**config.mk**
```make
export PLATFORM = asap7
export DESIGN_NAME = lcd_bus_receiver
export DESIGN_NICKNAME = d
export VERILOG_FILES = /design/src/rtl/lcd_pkg.sv /design/src/rtl/lcd_strobe_sync.sv /design/src/rtl/lcd_bus_receiver.sv
export SDC_FILE = /design/constraint.sdc
export NUM_CORES = 1
export LEC_CHECK = 0
export BUFFER_PORTS_ARGS = -buffer_cell BUFx2_ASAP7_75t_R
export CAP_MARGIN = 20
export CORE_MARGIN = 0.5
export CORE_UTILIZATION = 63
export CORNER = TC
export DETAILED_ROUTE_END_ITERATION = 12
export PLACE_DENSITY = 0.82
export SYNTH_ARGS = -nofsm -noshare
export SYNTH_HDL_FRONTEND = slang
export SYNTH_SLANG_ARGS = --single-unit
export TNS_END_PERCENT = 5
```
**constraint.sdc**
```tcl
# times in ps, capacitances in fF
create_clock -name clk -period 2300 [get_ports clk]
set_input_delay 690 -clock clk [delete_from_list [all_inputs] [get_ports clk]]
set_output_delay 690 -clock clk [all_outputs]
set_load 10 [all_outputs]
```
**src/rtl/lcd_pkg.sv**
```systemverilog
// Shared constants, state type and DDRAM address helpers for the LCD bus receiver.
package lcd_pkg;

    localparam logic [7:0] OP_CLEAR    = 8'h01;
    localparam logic [7:0] OP_HOME     = 8'h02;
    localparam logic [7:0] OP_ENTRY    = 8'h04;
    localparam logic [7:0] OP_DISPCTL  = 8'h08;
    localparam logic [7:0] OP_SETDDRAM = 8'h80;

    localparam logic [7:0] LCD_BLANK  = 8'h20;
    localparam logic [6:0] LINE2_BASE = 7'h40;
    localparam int         LINE_LEN   = 16;

    typedef enum logic {
        ST_IDLE,
        ST_CLEAR
    } lcd_state_t;

    // Line select is address bit 6; the low nibble is the column.
    function automatic logic [4:0] addr_to_idx(input logic [6:0] addr);
        return {addr[6], addr[3:0]};
    endfunction

    function automatic logic [6:0] idx_to_addr(input logic [4:0] idx);
        return idx[4] ? (LINE2_BASE | {3'b000, idx[3:0]}) : {3'b000, idx[3:0]};
    endfunction

    function automatic logic addr_visible(input logic [6:0] addr);
        return addr[5:4] == 2'b00;
    endfunction

    function automatic logic [6:0] cursor_next(input logic [6:0] addr, input logic inc);
        logic [6:0] last1;
        logic [6:0] last2;
        last1 = 7'(LINE_LEN - 1);
        last2 = LINE2_BASE + 7'(LINE_LEN - 1);
        if (inc) begin
            if (addr == last1) return LINE2_BASE;
            if (addr == last2) return 7'h00;
            return addr + 7'd1;
        end
        if (addr == 7'h00)      return last2;
        if (addr == LINE2_BASE) return last1;
        return addr - 7'd1;
    endfunction

endpackage

```
**src/rtl/lcd_strobe_sync.sv**
```systemverilog
// Synchronizes the LCD bus, holds the last en-high byte and emits one registered
// strobe per qualified falling edge of en.
module lcd_strobe_sync #(
    parameter int SYNC_STAGES = 2,
    parameter int EN_MIN_HIGH = 2
) (
    input  logic       clk,
    input  logic       reset,
    input  logic       lcd_en,
    input  logic       lcd_rs,
    input  logic [7:0] lcd_data,
    output logic       strobe,
    output logic       strobe_rs,
    output logic [7:0] strobe_byte
);

    localparam int CW = $clog2(EN_MIN_HIGH + 1);

    logic [SYNC_STAGES-1:0]      en_sync_q, en_sync_d;
    logic [SYNC_STAGES-1:0]      rs_sync_q, rs_sync_d;
    logic [SYNC_STAGES-1:0][7:0] data_sync_q, data_sync_d;
    logic                        en_prev_q, en_prev_d;
    logic                        hold_rs_q, hold_rs_d;
    logic [7:0]                  hold_byte_q, hold_byte_d;
    logic [CW-1:0]               cnt_q, cnt_d;
    logic                        strobe_q, strobe_d;
    logic                        rs_q, rs_d;
    logic [7:0]                  byte_q, byte_d;

    logic en_s;
    logic fall;

    assign en_s = en_sync_q[SYNC_STAGES-1];
    assign fall = en_prev_q & ~en_s;

    always_comb begin
        en_sync_d      = en_sync_q;
        rs_sync_d      = rs_sync_q;
        data_sync_d    = data_sync_q;
        en_sync_d[0]   = lcd_en;
        rs_sync_d[0]   = lcd_rs;
        data_sync_d[0] = lcd_data;
        for (int i = 1; i < SYNC_STAGES; i++) begin
            en_sync_d[i]   = en_sync_q[i-1];
            rs_sync_d[i]   = rs_sync_q[i-1];
            data_sync_d[i] = data_sync_q[i-1];
        end

        en_prev_d   = en_s;
        hold_rs_d   = hold_rs_q;
        hold_byte_d = hold_byte_q;
        cnt_d       = '0;
        if (en_s) begin
            hold_rs_d   = rs_sync_q[SYNC_STAGES-1];
            hold_byte_d = data_sync_q[SYNC_STAGES-1];
            cnt_d       = (cnt_q == CW'(EN_MIN_HIGH)) ? cnt_q : cnt_q + 1'b1;
        end

        // cnt_q still holds the high-run length in the cycle en is first seen low
        strobe_d = fall && (cnt_q == CW'(EN_MIN_HIGH));
        rs_d     = fall ? hold_rs_q : rs_q;
        byte_d   = fall ? hold_byte_q : byte_q;
    end

    always_ff @(posedge clk or posedge reset) begin
        if (reset) begin
            en_sync_q   <= '0;
            rs_sync_q   <= '0;
            data_sync_q <= '0;
            en_prev_q   <= 1'b0;
            hold_rs_q   <= 1'b0;
            hold_byte_q <= 8'h00;
            cnt_q       <= '0;
            strobe_q    <= 1'b0;
            rs_q        <= 1'b0;
            byte_q      <= 8'h00;
        end else begin
            en_sync_q   <= en_sync_d;
            rs_sync_q   <= rs_sync_d;
            data_sync_q <= data_sync_d;
            en_prev_q   <= en_prev_d;
            hold_rs_q   <= hold_rs_d;
            hold_byte_q <= hold_byte_d;
            cnt_q       <= cnt_d;
            strobe_q    <= strobe_d;
            rs_q        <= rs_d;
            byte_q      <= byte_d;
        end
    end

    assign strobe      = strobe_q;
    assign strobe_rs   = rs_q;
    assign strobe_byte = byte_q;

endmodule

```
**src/rtl/lcd_bus_receiver.sv**
```systemverilog
// HD44780-style bus receiver: decodes strobes into a 2x16 shadow DDRAM plus
// cursor/display state, with a 32-cycle clear sweep.
module lcd_bus_receiver
    import lcd_pkg::*;
#(
    parameter int SYNC_STAGES = 2,
    parameter int EN_MIN_HIGH = 2
) (
    input  logic       clk,
    input  logic       reset,
    input  logic [7:0] lcd_data,
    input  logic       lcd_rs,
    input  logic       lcd_en,
    input  logic [4:0] rd_addr,
    output logic [7:0] rd_char,
    output logic [6:0] cursor,
    output logic       display_on,
    output logic       entry_inc,
    output logic       busy,
    output logic       cmd_valid,
    output logic       cmd_rs,
    output logic [7:0] cmd_byte,
    output logic       err_addr,
    output logic       err_overrun
);

    logic       s_strobe;
    logic       s_rs;
    logic [7:0] s_byte;

    lcd_strobe_sync #(
        .SYNC_STAGES(SYNC_STAGES),
        .EN_MIN_HIGH(EN_MIN_HIGH)
    ) u_sync (
        .clk        (clk),
        .reset      (reset),
        .lcd_en     (lcd_en),
        .lcd_rs     (lcd_rs),
        .lcd_data   (lcd_data),
        .strobe     (s_strobe),
        .strobe_rs  (s_rs),
        .strobe_byte(s_byte)
    );

    lcd_state_t state_q, state_d;
    logic [4:0] clr_idx_q, clr_idx_d;
    logic [6:0] cursor_q, cursor_d;
    logic       display_on_q, display_on_d;
    logic       entry_inc_q, entry_inc_d;
    logic       cmd_valid_q, cmd_valid_d;
    logic       cmd_rs_q, cmd_rs_d;
    logic [7:0] cmd_byte_q, cmd_byte_d;
    logic       err_addr_q, err_addr_d;
    logic       err_overrun_q, err_overrun_d;
    logic [7:0] rd_char_q, rd_char_d;
    logic [7:0] mem_q [32];

    logic       wr_en;
    logic [4:0] wr_idx;
    logic [7:0] wr_data;

    always_comb begin
        state_d       = state_q;
        clr_idx_d     = clr_idx_q;
        cursor_d      = cursor_q;
        display_on_d  = display_on_q;
        entry_inc_d   = entry_inc_q;
        cmd_valid_d   = 1'b0;
        cmd_rs_d      = cmd_rs_q;
        cmd_byte_d    = cmd_byte_q;
        err_addr_d    = err_addr_q;
        err_overrun_d = err_overrun_q;
        rd_char_d     = mem_q[rd_addr];
        wr_en         = 1'b0;
        wr_idx        = 5'd0;
        wr_data       = LCD_BLANK;

        unique case (state_q)
            ST_IDLE: begin
                if (s_strobe) begin
                    cmd_valid_d = 1'b1;
                    cmd_rs_d    = s_rs;
                    cmd_byte_d  = s_byte;
                    if (s_rs) begin
                        if (addr_visible(cursor_q)) begin
                            wr_en   = 1'b1;
                            wr_idx  = addr_to_idx(cursor_q);
                            wr_data = s_byte;
                        end else begin
                            err_addr_d = 1'b1;
                        end
                        cursor_d = cursor_next(cursor_q, entry_inc_q);
                    end else if (|(s_byte & OP_SETDDRAM)) begin
                        cursor_d = s_byte[6:0];
                    end else if (s_byte >= 8'h10) begin
                        // shift, function set and CGRAM carry no shadow state
                    end else if (|(s_byte & OP_DISPCTL)) begin
                        display_on_d = s_byte[2];
                    end else if (|(s_byte & OP_ENTRY)) begin
                        entry_inc_d = s_byte[1];
                    end else if (|(s_byte & OP_HOME)) begin
                        cursor_d = 7'h00;
                    end else if (s_byte == OP_CLEAR) begin
                        state_d   = ST_CLEAR;
                        clr_idx_d = 5'd0;
                    end
                end
            end
            ST_CLEAR: begin
                wr_en     = 1'b1;
                wr_idx    = clr_idx_q;
                wr_data   = LCD_BLANK;
                clr_idx_d = clr_idx_q + 5'd1;
                if (s_strobe) err_overrun_d = 1'b1;
                if (clr_idx_q == 5'd31) begin
                    state_d     = ST_IDLE;
                    cursor_d    = 7'h00;
                    entry_inc_d = 1'b1;
                end
            end
            default: state_d = ST_IDLE;
        endcase
    end

    always_ff @(posedge clk or posedge reset) begin
        if (reset) begin
            state_q       <= ST_IDLE;
            clr_idx_q     <= 5'd0;
            cursor_q      <= 7'h00;
            display_on_q  <= 1'b0;
            entry_inc_q   <= 1'b1;
            cmd_valid_q   <= 1'b0;
            cmd_rs_q      <= 1'b0;
            cmd_byte_q    <= 8'h00;
            err_addr_q    <= 1'b0;
            err_overrun_q <= 1'b0;
            rd_char_q     <= LCD_BLANK;
        end else begin
            state_q       <= state_d;
            clr_idx_q     <= clr_idx_d;
            cursor_q      <= cursor_d;
            display_on_q  <= display_on_d;
            entry_inc_q   <= entry_inc_d;
            cmd_valid_q   <= cmd_valid_d;
            cmd_rs_q      <= cmd_rs_d;
            cmd_byte_q    <= cmd_byte_d;
            err_addr_q    <= err_addr_d;
            err_overrun_q <= err_overrun_d;
            rd_char_q     <= rd_char_d;
        end
    end

    // Shadow DDRAM is flop-based so reset can blank every cell at once.
    always_ff @(posedge clk or posedge reset) begin
        if (reset) begin
            for (int i = 0; i < 32; i++) mem_q[i] <= LCD_BLANK;
        end else if (wr_en) begin
            mem_q[wr_idx] <= wr_data;
        end
    end

    assign rd_char     = rd_char_q;
    assign cursor      = cursor_q;
    assign display_on  = display_on_q;
    assign entry_inc   = entry_inc_q;
    assign busy        = (state_q == ST_CLEAR);
    assign cmd_valid   = cmd_valid_q;
    assign cmd_rs      = cmd_rs_q;
    assign cmd_byte    = cmd_byte_q;
    assign err_addr    = err_addr_q;
    assign err_overrun = err_overrun_q;

endmodule
```
==> results of run 1 <==
worst paths after layout:
check,start,endpoint,depth (start not counted)
max,busy,busy,2
min,u_sync.data_sync_d[8],u_sync.data_sync_q[8],1
max reg2reg,busy,mem_q[202],6
min reg2reg,u_sync.data_sync_d[8],u_sync.data_sync_q[8],1
max in group asynchronous,reset,mem_q[197],5
min in group asynchronous,reset,cmd_byte[3],2
final cells by class:
| type | count | area, sq um |
|---|---|---|
| tie cells | 333 | 14.57 |
| flip-flops and latches | 333 | 126.2 |
| multi-input cells | 1090 | 107.6 |
| inverters | 204 | 8.967 |
| clock inverters | 4 | 0.3062 |
| fillers | 1994 | 122.6 |
| clock buffers | 70 | 11.56 |
| repair buffers | 61 | 5.205 |
| well taps | 148 | 4.316 |
power breakdown:
group / internal (mW) / total [mW] / switching, mW
Sequential: 0.134 / 0.150 / 0.0166
Combinational: 0.0408 / 0.0972 / 0.0563
Clock: 0.0967 / 0.160 / 0.0634
logic make-up (layout without fill, tap and decap cells):
family | Yosys count | count (layout) | synth area share (%)
AOI/OAI and AO/OA | 486 | 486 | 20.89
xor gates and xnor gates | 7 | 7 | 0.4380
buffers and inverters | 364 | 339 | 8.766
DFF | 333 | 333 | 49.25
other | 1 | 333 | 0.01706
and+or+nand+nor | 597 | 597 | 20.64
cell usage after synthesis, types with 21 or more instances:
cell / number
BUFx2: 107
INVx1: 204
AND2x2: 21
DFFASRHQNx1: 333
OR3x1: 94
AO21x1: 36
NAND2x1: 371
NOR2x1: 34
OA211x2: 133
OA21x2: 225
AND3x1: 25
OAI21x1: 28
AOI21x1: 26
BUFx3: 32
placed cells by master (no fill, tap or decap), drive strengths merged, types with 21 or more instances in the layout:
cell type	Yosys	layout
NOR2	34	34
AOI21	26	26
INV	204	208
OA211	133	133
AND3	25	25
TIEHI	1	333
OR3	94	94
BUF	160	131
OAI21	28	28
AO21	36	36
OA21	225	225
NAND2	372	372
AND2	21	21
DFFASRHQN	333	333
metal layers:
| metal | up-vias | share of wire [%] |
|---|---|---|
| M6 | 0 | 0.11 |
| M1 | 6137 | - |
| M2 | 9776 | 33 |
| M3 | 1635 | 49 |
| M4 | 132 | 16 |
| M5 | 4 | 2.0 |
| M7 | - | 0 |
state kept, by name, indices dropped and copies added, names as in the netlist, 2 cells and up:
signal / cells
u_sync.rs_sync_q: 2
u_sync.cnt_q: 2
u_sync.en_sync_q: 2
u_sync.strobe_byte: 8
rd_char: 8
cmd_byte: 8
u_sync.data_sync_d: 8
clr_idx_q: 5
cursor: 7
u_sync.hold_byte_q: 8
u_sync.data_sync_q: 8
mem_q: 256
per-stage QoR:
stage                     util (%)  hold WS, ps  setup WS [ps]  total power [mW]
after floorplan                  -        46.63          290.4            0.2345
after detailed placement     66.38        46.97           1221            0.2481
final                        69.45        42.37           1159            0.4077
after CTS                    69.34        43.00           1159            0.4064
after global placement       66.38        46.87           1224            0.2473
after global routing         69.45        45.37           1139            0.4180
==> results.sh, run 1 <==
export IMPL_fp_dieW_um=21.17
export IMPL_first_pass_iters=4
export IMPL_cts_tree="done"
export IMPL_drc=0
export IMPL_dp_cells=2168
export IMPL_place_area_sq_um=266.4
export IMPL_clock_latency_ps=104
export IMPL_m3_usage_pct=28.75
export IMPL_dp_hpwl_um=3559
export IMPL_slowest_delay_ps=140
export IMPL_cp_end_kind="primary output"
export IMPL_grt_util_all_layers_pct=14.77
export IMPL_portBuffers=46
export IMPL_busiest_layer="M2"
export IMPL_synth_ff_latch_count=333
export IMPL_rows=74
export IMPL_grt_pass1_vias=15330
export IMPL_fin_crit_ps=1141
export IMPL_outcome="finished, final reports clean"
export IMPL_pin_count=47
export IMPL_htreeDepth=2
export IMPL_drtIter0Drc=532
export IMPL_m4_usage_pct=4.511
export IMPL_avgViaCountPerCell=7.884
export IMPL_die_area_sq_um=448.2
export IMPL_worst_slew_pin_slew_ps=287.8
export IMPL_wl_m2_um=1824
export IMPL_post_cts_setup_buffers=0
export IMPL_syn_inst=1788
export IMPL_max_cap_violations=0
export IMPL_synth_cell_types=37
export IMPL_wl_per_cell_um=2.473
export IMPL_finalWirelength_um=5546
export IMPL_grt_pass1_wl_um=8502
export IMPL_yosysTopAreaCell="DFFASRHQNx1"
export IMPL_crit_chain="INVx1 -> BUFx2"
export IMPL_cts_sinks=333
export IMPL_hold_viol_final=0
export IMPL_worst_path_max_fanout=27
export IMPL_syn2layout_area_growth_pct=8.743
export IMPL_grt_max_degree=175
export IMPL_stdcell_count=2243
export IMPL_syn_area_sq_um=256.3
export IMPL_grt_use_m2_pct=37.43
export IMPL_ys_warnings_count=1
export IMPL_floorplan_initialDensity_pct=63.86
export IMPL_wl_m4_um=906
export IMPL_final_nets=2081
export IMPL_hp_class="reg -> reg"
export IMPL_finalSetupTns_ps=0
export IMPL_ctsResizeCount=0
export IMPL_slew_headroom_pct=10.05
export IMPL_worst_endpoint_required_ps=1610
export IMPL_power_density_nw_per_um2=1463
export IMPL_cts_made_buffers=41
export IMPL_root_buffer="BUFx4"
export IMPL_ys_top_cells_by_area="DFFASRHQNx1 49%, NAND2x1 13%, OA21x2 9.0%, OA211x2 6.1%, INVx1 3.5%"
export IMPL_ir_drop_mv=0.5302
export IMPL_cp_start_kind="flip-flop"
export IMPL_design_area_sq_um=278.7
export IMPL_core_area_sq_um=401.4
export IMPL_period_share_pct=49.59
export IMPL_vias=17680
export IMPL_slew_violations=0
export IMPL_p_leak_nw=199.4
export IMPL_drive_above_1_share_pct=26.73
export IMPL_gp_congestion=0.5995
export IMPL_clockBufferDepth=3
export IMPL_synth_area_per_cell_sq_um=0.1434
export IMPL_crit_buf_inv=2
export IMPL_criticalPathCategory="reg -> out"
export IMPL_fmax_ghz=0.8768
export IMPL_r2r_slack_ps=1667
export IMPL_gr_total_overflow=0
export IMPL_yosysSeqAreaShare_pct=49.25
export IMPL_clk_pin_slew_ps=16
export IMPL_diodes=0
export IMPL_route_m3_wl_um=2696
export IMPL_ant_nets=0
export IMPL_synth_ff_type="DFFASRHQNx1"
export IMPL_synthArstFlopShare_pct=100.0
export IMPL_fin_skew_ps=6.775
export IMPL_path_delay_family="buffers and inverters"
export IMPL_hold_buffers=0
export IMPL_die_h_um=21.17
export IMPL_post_synth_top_area_fraction_pct=49.25
export IMPL_rsz0062_at_grt="false"
export IMPL_arrival_ps=451
export IMPL_setup_viol=0
export IMPL_slowest_stage="DFFASRHQNx1"
Note: power is estimated with default switching activity, not from simulation.
==> inputs of run 2 (changes only) <==
==> constraint.sdc (replaced) <==
# times in ps, capacitances in fF
create_clock -name clk -period 1065 [get_ports clk]
set_input_delay 319.5 -clock clk [delete_from_list [all_inputs] [get_ports clk]]
set_output_delay 319.5 -clock clk [all_outputs]
set_load 10 [all_outputs]
==> run 2 against run 1 <==
Against the previous run:
- die area unchanged
- sequential power increased by 120%
- count of clock-buffer cells in the layout decreased by 9
- first-iteration DRC count increased by 10%
- power increased by 110%
- critical endpoint is now rd_char[0]
- largest cell class unchanged
- largest power group is now sequential cells
==> results.sh, run 2 (synthesis results as in run 1) <==
export IMPL_worst_endpoint_required_ps=1157
export IMPL_post_cts_setup_buffers=0
export IMPL_gr_total_overflow=0
export IMPL_p_leak_nw=197.6
export IMPL_slew_violations=0
export IMPL_grt_pass1_wl_um=8316
export IMPL_finalSetupTns_ps=0
export IMPL_p_int_mw=0.5531
export IMPL_place_area_sq_um=266.7
export IMPL_pin_count=47
export IMPL_period_share_pct=62.24
export IMPL_first_pass_iters=4
export IMPL_floorplan_initialDensity_pct=63.86
export IMPL_rows=74
export IMPL_final_common_cell="NAND2x1"
export IMPL_diodes=0
export IMPL_die_h_um=21.17
export IMPL_vias=17640
export IMPL_p_seq_share_pct=38.4
export IMPL_drive_above_1_share_pct=26.48
export IMPL_root_buffer="BUFx4"
export IMPL_worst_slew_pin_slew_ps=280.7
export IMPL_design_area_sq_um=277.3
export IMPL_htreeDepth=2
export IMPL_grt_pass1_vias=15180
export IMPL_max_cap_violations=0
export IMPL_slew_headroom_pct=12.28
export IMPL_die_area_sq_um=448.2
export IMPL_wl_m2_um=1754
export IMPL_dp_hpwl_um=3488
export IMPL_fin_crit_ps=662.9
export IMPL_route_m3_wl_um=2679
export IMPL_clockBufferDepth=3
export IMPL_worst_path_max_fanout=111
export IMPL_fin_skew_ps=9.945
export IMPL_cts_sinks=333
export IMPL_clk_pin_slew_ps=15
export IMPL_power_density_nw_per_um2=3043
export IMPL_hold_viol_final=0
export IMPL_cts_tree="done"
export IMPL_rsz0062_at_grt="false"
export IMPL_hp_class="reg -> reg"
export IMPL_grt_max_degree=123
export IMPL_syn2layout_area_growth_pct=8.203
export IMPL_gp_congestion=0.6142
export IMPL_setup_viol=0
export IMPL_power_frac_clock_pct=36.7
export IMPL_outcome="finished, final reports clean"
export IMPL_fp_dieW_um=21.17
export IMPL_drc=0
export IMPL_drtIter0Drc=585
export IMPL_avgViaCountPerCell=7.887
export IMPL_p_switching_mw=0.2906
export IMPL_ant_nets=0
export IMPL_final_nets=2080
export IMPL_core_area_sq_um=401.4
export IMPL_criticalPathCategory="in -> reg"
export IMPL_hold_buffers=0
export IMPL_layout_common_cells="371 x NAND2x1, 333 x DFFASRHQNx1, 333 x TIEHIx1"
export IMPL_hold_ws_ps=41.77
export IMPL_swShare_pct=34.44
export IMPL_wl_per_cell_um=2.416
export IMPL_portBuffers=46
export IMPL_cp_end_kind="flip-flop"
export IMPL_num_fill_cells=1987
export IMPL_arrival_ps=755
export IMPL_wl_m4_um=859
export IMPL_cp_start_kind="input port"
export IMPL_ctsResizeCount=0
export IMPL_fmax_ghz=1.509
export IMPL_regMostFlops="mem_q"
export IMPL_ir_drop_mv=1.014
export IMPL_cts_made_buffers=40
export IMPL_grt_util_all_layers_pct=14.46
export IMPL_power_frac_comb_pct=24.9
export IMPL_clock_latency_ps=104
export IMPL_largest_register_ffs=256
export IMPL_finalWirelength_um=5403
-- run 2: cell types whose count changed in the layout (fill, tap and decap cells not counted) --
cell	change
BUFx8	-5
BUFx3	-2
BUFx10	-1
BUFx2	-1
BUFx24	-1
BUFx6f	+1
INVx4	+1
INVx8	+1
-- run 2: final cells by class --
class                           instances  area, sq um  share of cell area (%)
Clock buffer                           61        9.769                   3.522
Sequential cell                       333        126.2                   45.52
Tap cell                              148        4.316                   1.556
Clock inverter                          6       0.4811                  0.1735
Tie cell                              333        14.57                   5.252
Multi-Input combinational cell       1090        107.6                   38.79
Timing Repair Buffer                   61        5.380                   1.940
Inverter                              204        9.025                   3.254
-- run 2: worst max-delay path, stage by stage --
cell	delay [ps]
BUFx6f	37
BUFx10	86
OA211x2	76
OR3x1	31
AO33x2	43
OR2x2	24
-- run 2: worst paths after layout --
path	from	endpoint	slack, ps	depth (start not counted)
worst max-delay path	rd_addr[1]	rd_char[0]	402	6
worst min-delay path	u_sync.rs_sync_q[0]	u_sync.rs_sync_q[1]	42	1
worst max register to register	busy	mem_q[200]	492	7
worst min register to register	u_sync.rs_sync_q[0]	u_sync.rs_sync_q[1]	42	1
max in group asynchronous	reset	mem_q[165]	577	3
min in group asynchronous	reset	cmd_byte[2]	231	2
-- run 2: routing by layer --
metal / track usage [%] / share of wire [%] / up-vias
M7: 0 / 0 / -
M6: 0 / 0.074 / 0
M5: 2.357 / 1.9 / 6
M4: 4.184 / 16 / 116
M3: 28.57 / 50 / 1529
M2: 36.51 / 32 / 9855
M1: - / - / 6129
-- run 2: power groups by stage --
stage                     clock [mW]  combinational [mW]  sequential, mW
after floorplan                    0               0.188           0.317
after CTS                      0.309               0.207           0.324
after detailed placement           0               0.206           0.329
final                          0.310               0.210           0.324
after global routing           0.322               0.218           0.326
after global placement             0               0.205           0.329
-- run 2: stage by stage --
stage / std cells / util, % / total power, mW / worst slack [ps]
2_1_floorplan: 2120 / - / 0.5053 / 83.34
3_3_place_gp: 2168 / 66.44 / 0.5333 / 350.6
6_report: 2236 / 69.10 / 0.8439 / 402.1
4_1_cts: 2235 / 68.99 / 0.8404 / 417.6
3_5_place_dp: 2168 / 66.44 / 0.5356 / 344.8
5_1_grt: 2236 / 69.10 / 0.8656 / 402.0
==> inputs of run 3 (changes only) <==
--- a/config.mk
+++ b/config.mk
@@ -8,10 +8,10 @@
 export BUFFER_PORTS_ARGS = -buffer_cell BUFx2_ASAP7_75t_R
 export CAP_MARGIN = 20
 export CORE_MARGIN = 0.5
-export CORE_UTILIZATION = 63
+export CORE_UTILIZATION = 57
 export CORNER = TC
 export DETAILED_ROUTE_END_ITERATION = 12
-export PLACE_DENSITY = 0.82
+export PLACE_DENSITY = 0.79
 export SYNTH_ARGS = -nofsm -noshare
 export SYNTH_HDL_FRONTEND = slang
 export SYNTH_SLANG_ARGS = --single-unit
==> constraint.sdc (replaced) <==
# times in ps, capacitances in fF
create_clock -name clk -period 560 [get_ports clk]
set_input_delay 168 -clock clk [delete_from_list [all_inputs] [get_ports clk]]
set_output_delay 168 -clock clk [all_outputs]
set_load 10 [all_outputs]
==> run 3 against run 2 <==
Against the previous run:
- via count shrank 0.60%
- clock skew down 1.0 ps
- largest cell class unchanged
- cell count is 0.98% higher
- final area up 0.42%
- largest power group unchanged
- non-clock buffer count increased by 12
- core utilization shrank 6.5 points
==> results.sh, run 3 (synthesis results as in run 1) <==
export IMPL_outcome="finished, final reports clean"
export IMPL_rows=78
export IMPL_syn2layout_area_growth_pct=8.652
export IMPL_fin_ws_ps=82.85
export IMPL_hp_class="reg -> reg"
export IMPL_worst_slew_pin_slew_ps=178.7
export IMPL_first_pass_iters=4
export IMPL_rsz0062_at_grt="false"
export IMPL_drtIter0Drc=549
export IMPL_vias=17530
export IMPL_setup_viol=0
export IMPL_route_m3_wl_um=2650
export IMPL_post_cts_setup_buffers=0
export IMPL_hold_buffers=0
export IMPL_die_h_um=22.21
export IMPL_grt_util_all_layers_pct=13.42
export IMPL_avgViaCountPerCell=7.763
export IMPL_gr_total_overflow=0
export IMPL_portBuffers=46
export IMPL_grt_max_degree=81
export IMPL_htreeDepth=2
export IMPL_core_area_sq_um=444.7
export IMPL_largest_register_ffs=256
export IMPL_fp_dieW_um=22.21
export IMPL_finalSetupTns_ps=0
export IMPL_power_density_nw_per_um2=5726
export IMPL_final_nets=2093
export IMPL_fin_skew_ps=8.937
export IMPL_ant_nets=0
export IMPL_slew_headroom_pct=44.16
export IMPL_cts_tree="done"
export IMPL_clock_latency_ps=104
export IMPL_cts_sinks=333
export IMPL_cp_start_kind="flip-flop"
export IMPL_gp_congestion=0.5924
export IMPL_hold_ws_ps=45.22
export IMPL_finalWirelength_um=5423
export IMPL_final_common_cell="NAND2x1"
export IMPL_dp_hpwl_um=3524
export IMPL_cts_made_buffers=41
export IMPL_wl_m2_um=1815
export IMPL_drc=0
export IMPL_grt_pass1_vias=15410
export IMPL_worst_endpoint_required_ps=392
export IMPL_cp_end_kind="primary output"
export IMPL_slew_violations=0
export IMPL_drive_above_1_share_pct=26.97
export IMPL_hold_viol_final=0
export IMPL_wl_per_cell_um=2.402
export IMPL_p_leak_nw=198.2
export IMPL_fin_crit_ps=477.2
export IMPL_period_share_pct=85.21
export IMPL_worst_path_max_fanout=20
export IMPL_root_buffer="BUFx4"
export IMPL_layout_common_cells="371 x NAND2x1, 333 x DFFASRHQNx1, 333 x TIEHIx1"
export IMPL_die_area_sq_um=493.1
export IMPL_ir_drop_mv=2.263
export IMPL_ctsResizeCount=0
export IMPL_clockBufferDepth=3
export IMPL_r2r_slack_ps=106
export IMPL_place_ws_ps=118.2
export IMPL_wl_m4_um=856
export IMPL_grt_pass1_wl_um=8404
export IMPL_pin_count=47
export IMPL_diodes=0
export IMPL_criticalPathCategory="reg -> out"
export IMPL_arrival_ps=309
export IMPL_floorplan_initialDensity_pct=57.64
export IMPL_regMostFlops="mem_q"
export IMPL_max_cap_violations=0
export IMPL_clk_pin_slew_ps=15
export IMPL_fmax_ghz=2.096
-- run 3: cell count changes in the layout (fill, tap and decap cells not counted), sizes merged --
cell,change
INV,-4
CKINVDC,+1
BUF,+17
-- run 3: report_power, final --
group / total [mW] / leakage (nW) / internal [mW] / switching, mW
clock: 0.577 / 13.1 / 0.326 / 0.251
sequential: 0.613 / 49.7 / 0.549 / 0.0638
combinational: 0.405 / 135 / 0.168 / 0.237
total: 1.59 / 198 / 1.04 / 0.552
-- run 3: worst max-delay path, stage by stage (launching register included) --
cell         delay, ps
DFFASRHQNx1         64
INVx1               36
BUFx3               46
BUFx2               49
-- run 3: metal layers --
| metal | vias to the layer above | share of wire (%) | global-route usage (%) |
|---|---|---|---|
| M7 | - | 0 | 0 |
| M6 | 0 | 0.037 | 0 |
| M5 | 2 | 1.8 | 2.084 |
| M4 | 104 | 16 | 3.901 |
| M3 | 1472 | 49 | 26.38 |
| M2 | 9795 | 33 | 34.09 |
| M1 | 6156 | - | - |
-- run 3: final timing paths --
kind / startpoint / end / cells after the start
max: busy / busy / 3
min: u_sync.data_sync_d[13] / u_sync.data_sync_q[13] / 1
max reg2reg: u_sync.strobe_rs / mem_q[201] / 5
min reg2reg: u_sync.data_sync_d[13] / u_sync.data_sync_q[13] / 1
max in group asynchronous: reset / mem_q[197] / 3
min in group asynchronous: reset / cmd_valid / 2
-- run 3: cell type report --
type | count | area [sq um]
multi-input cells | 1090 | 107.6
fillers | 2264 | 166.2
well taps | 156 | 4.549
repair buffers | 73 | 6.255
tie cells | 333 | 14.57
flip-flops and latches | 333 | 126.2
clock buffers | 66 | 9.783
clock inverters | 3 | 0.4666
inverters | 204 | 9.069
-- run 3: metrics by stage --
| step | total power [mW] | util [%] | area [sq um] | cells |
|---|---|---|---|---|
| 2_1_floorplan | 0.9598 | - | 270.9 | 2120 |
| 3_3_place_gp | 1.020 | 60.33 | 268.2 | 2189 |
| 6_report | 1.595 | 62.63 | 278.5 | 2258 |
| 3_5_place_dp | 1.022 | 60.33 | 268.2 | 2189 |
| 4_1_cts | 1.592 | 62.63 | 278.5 | 2258 |
| 5_1_grt | 1.641 | 62.63 | 278.5 | 2258 |
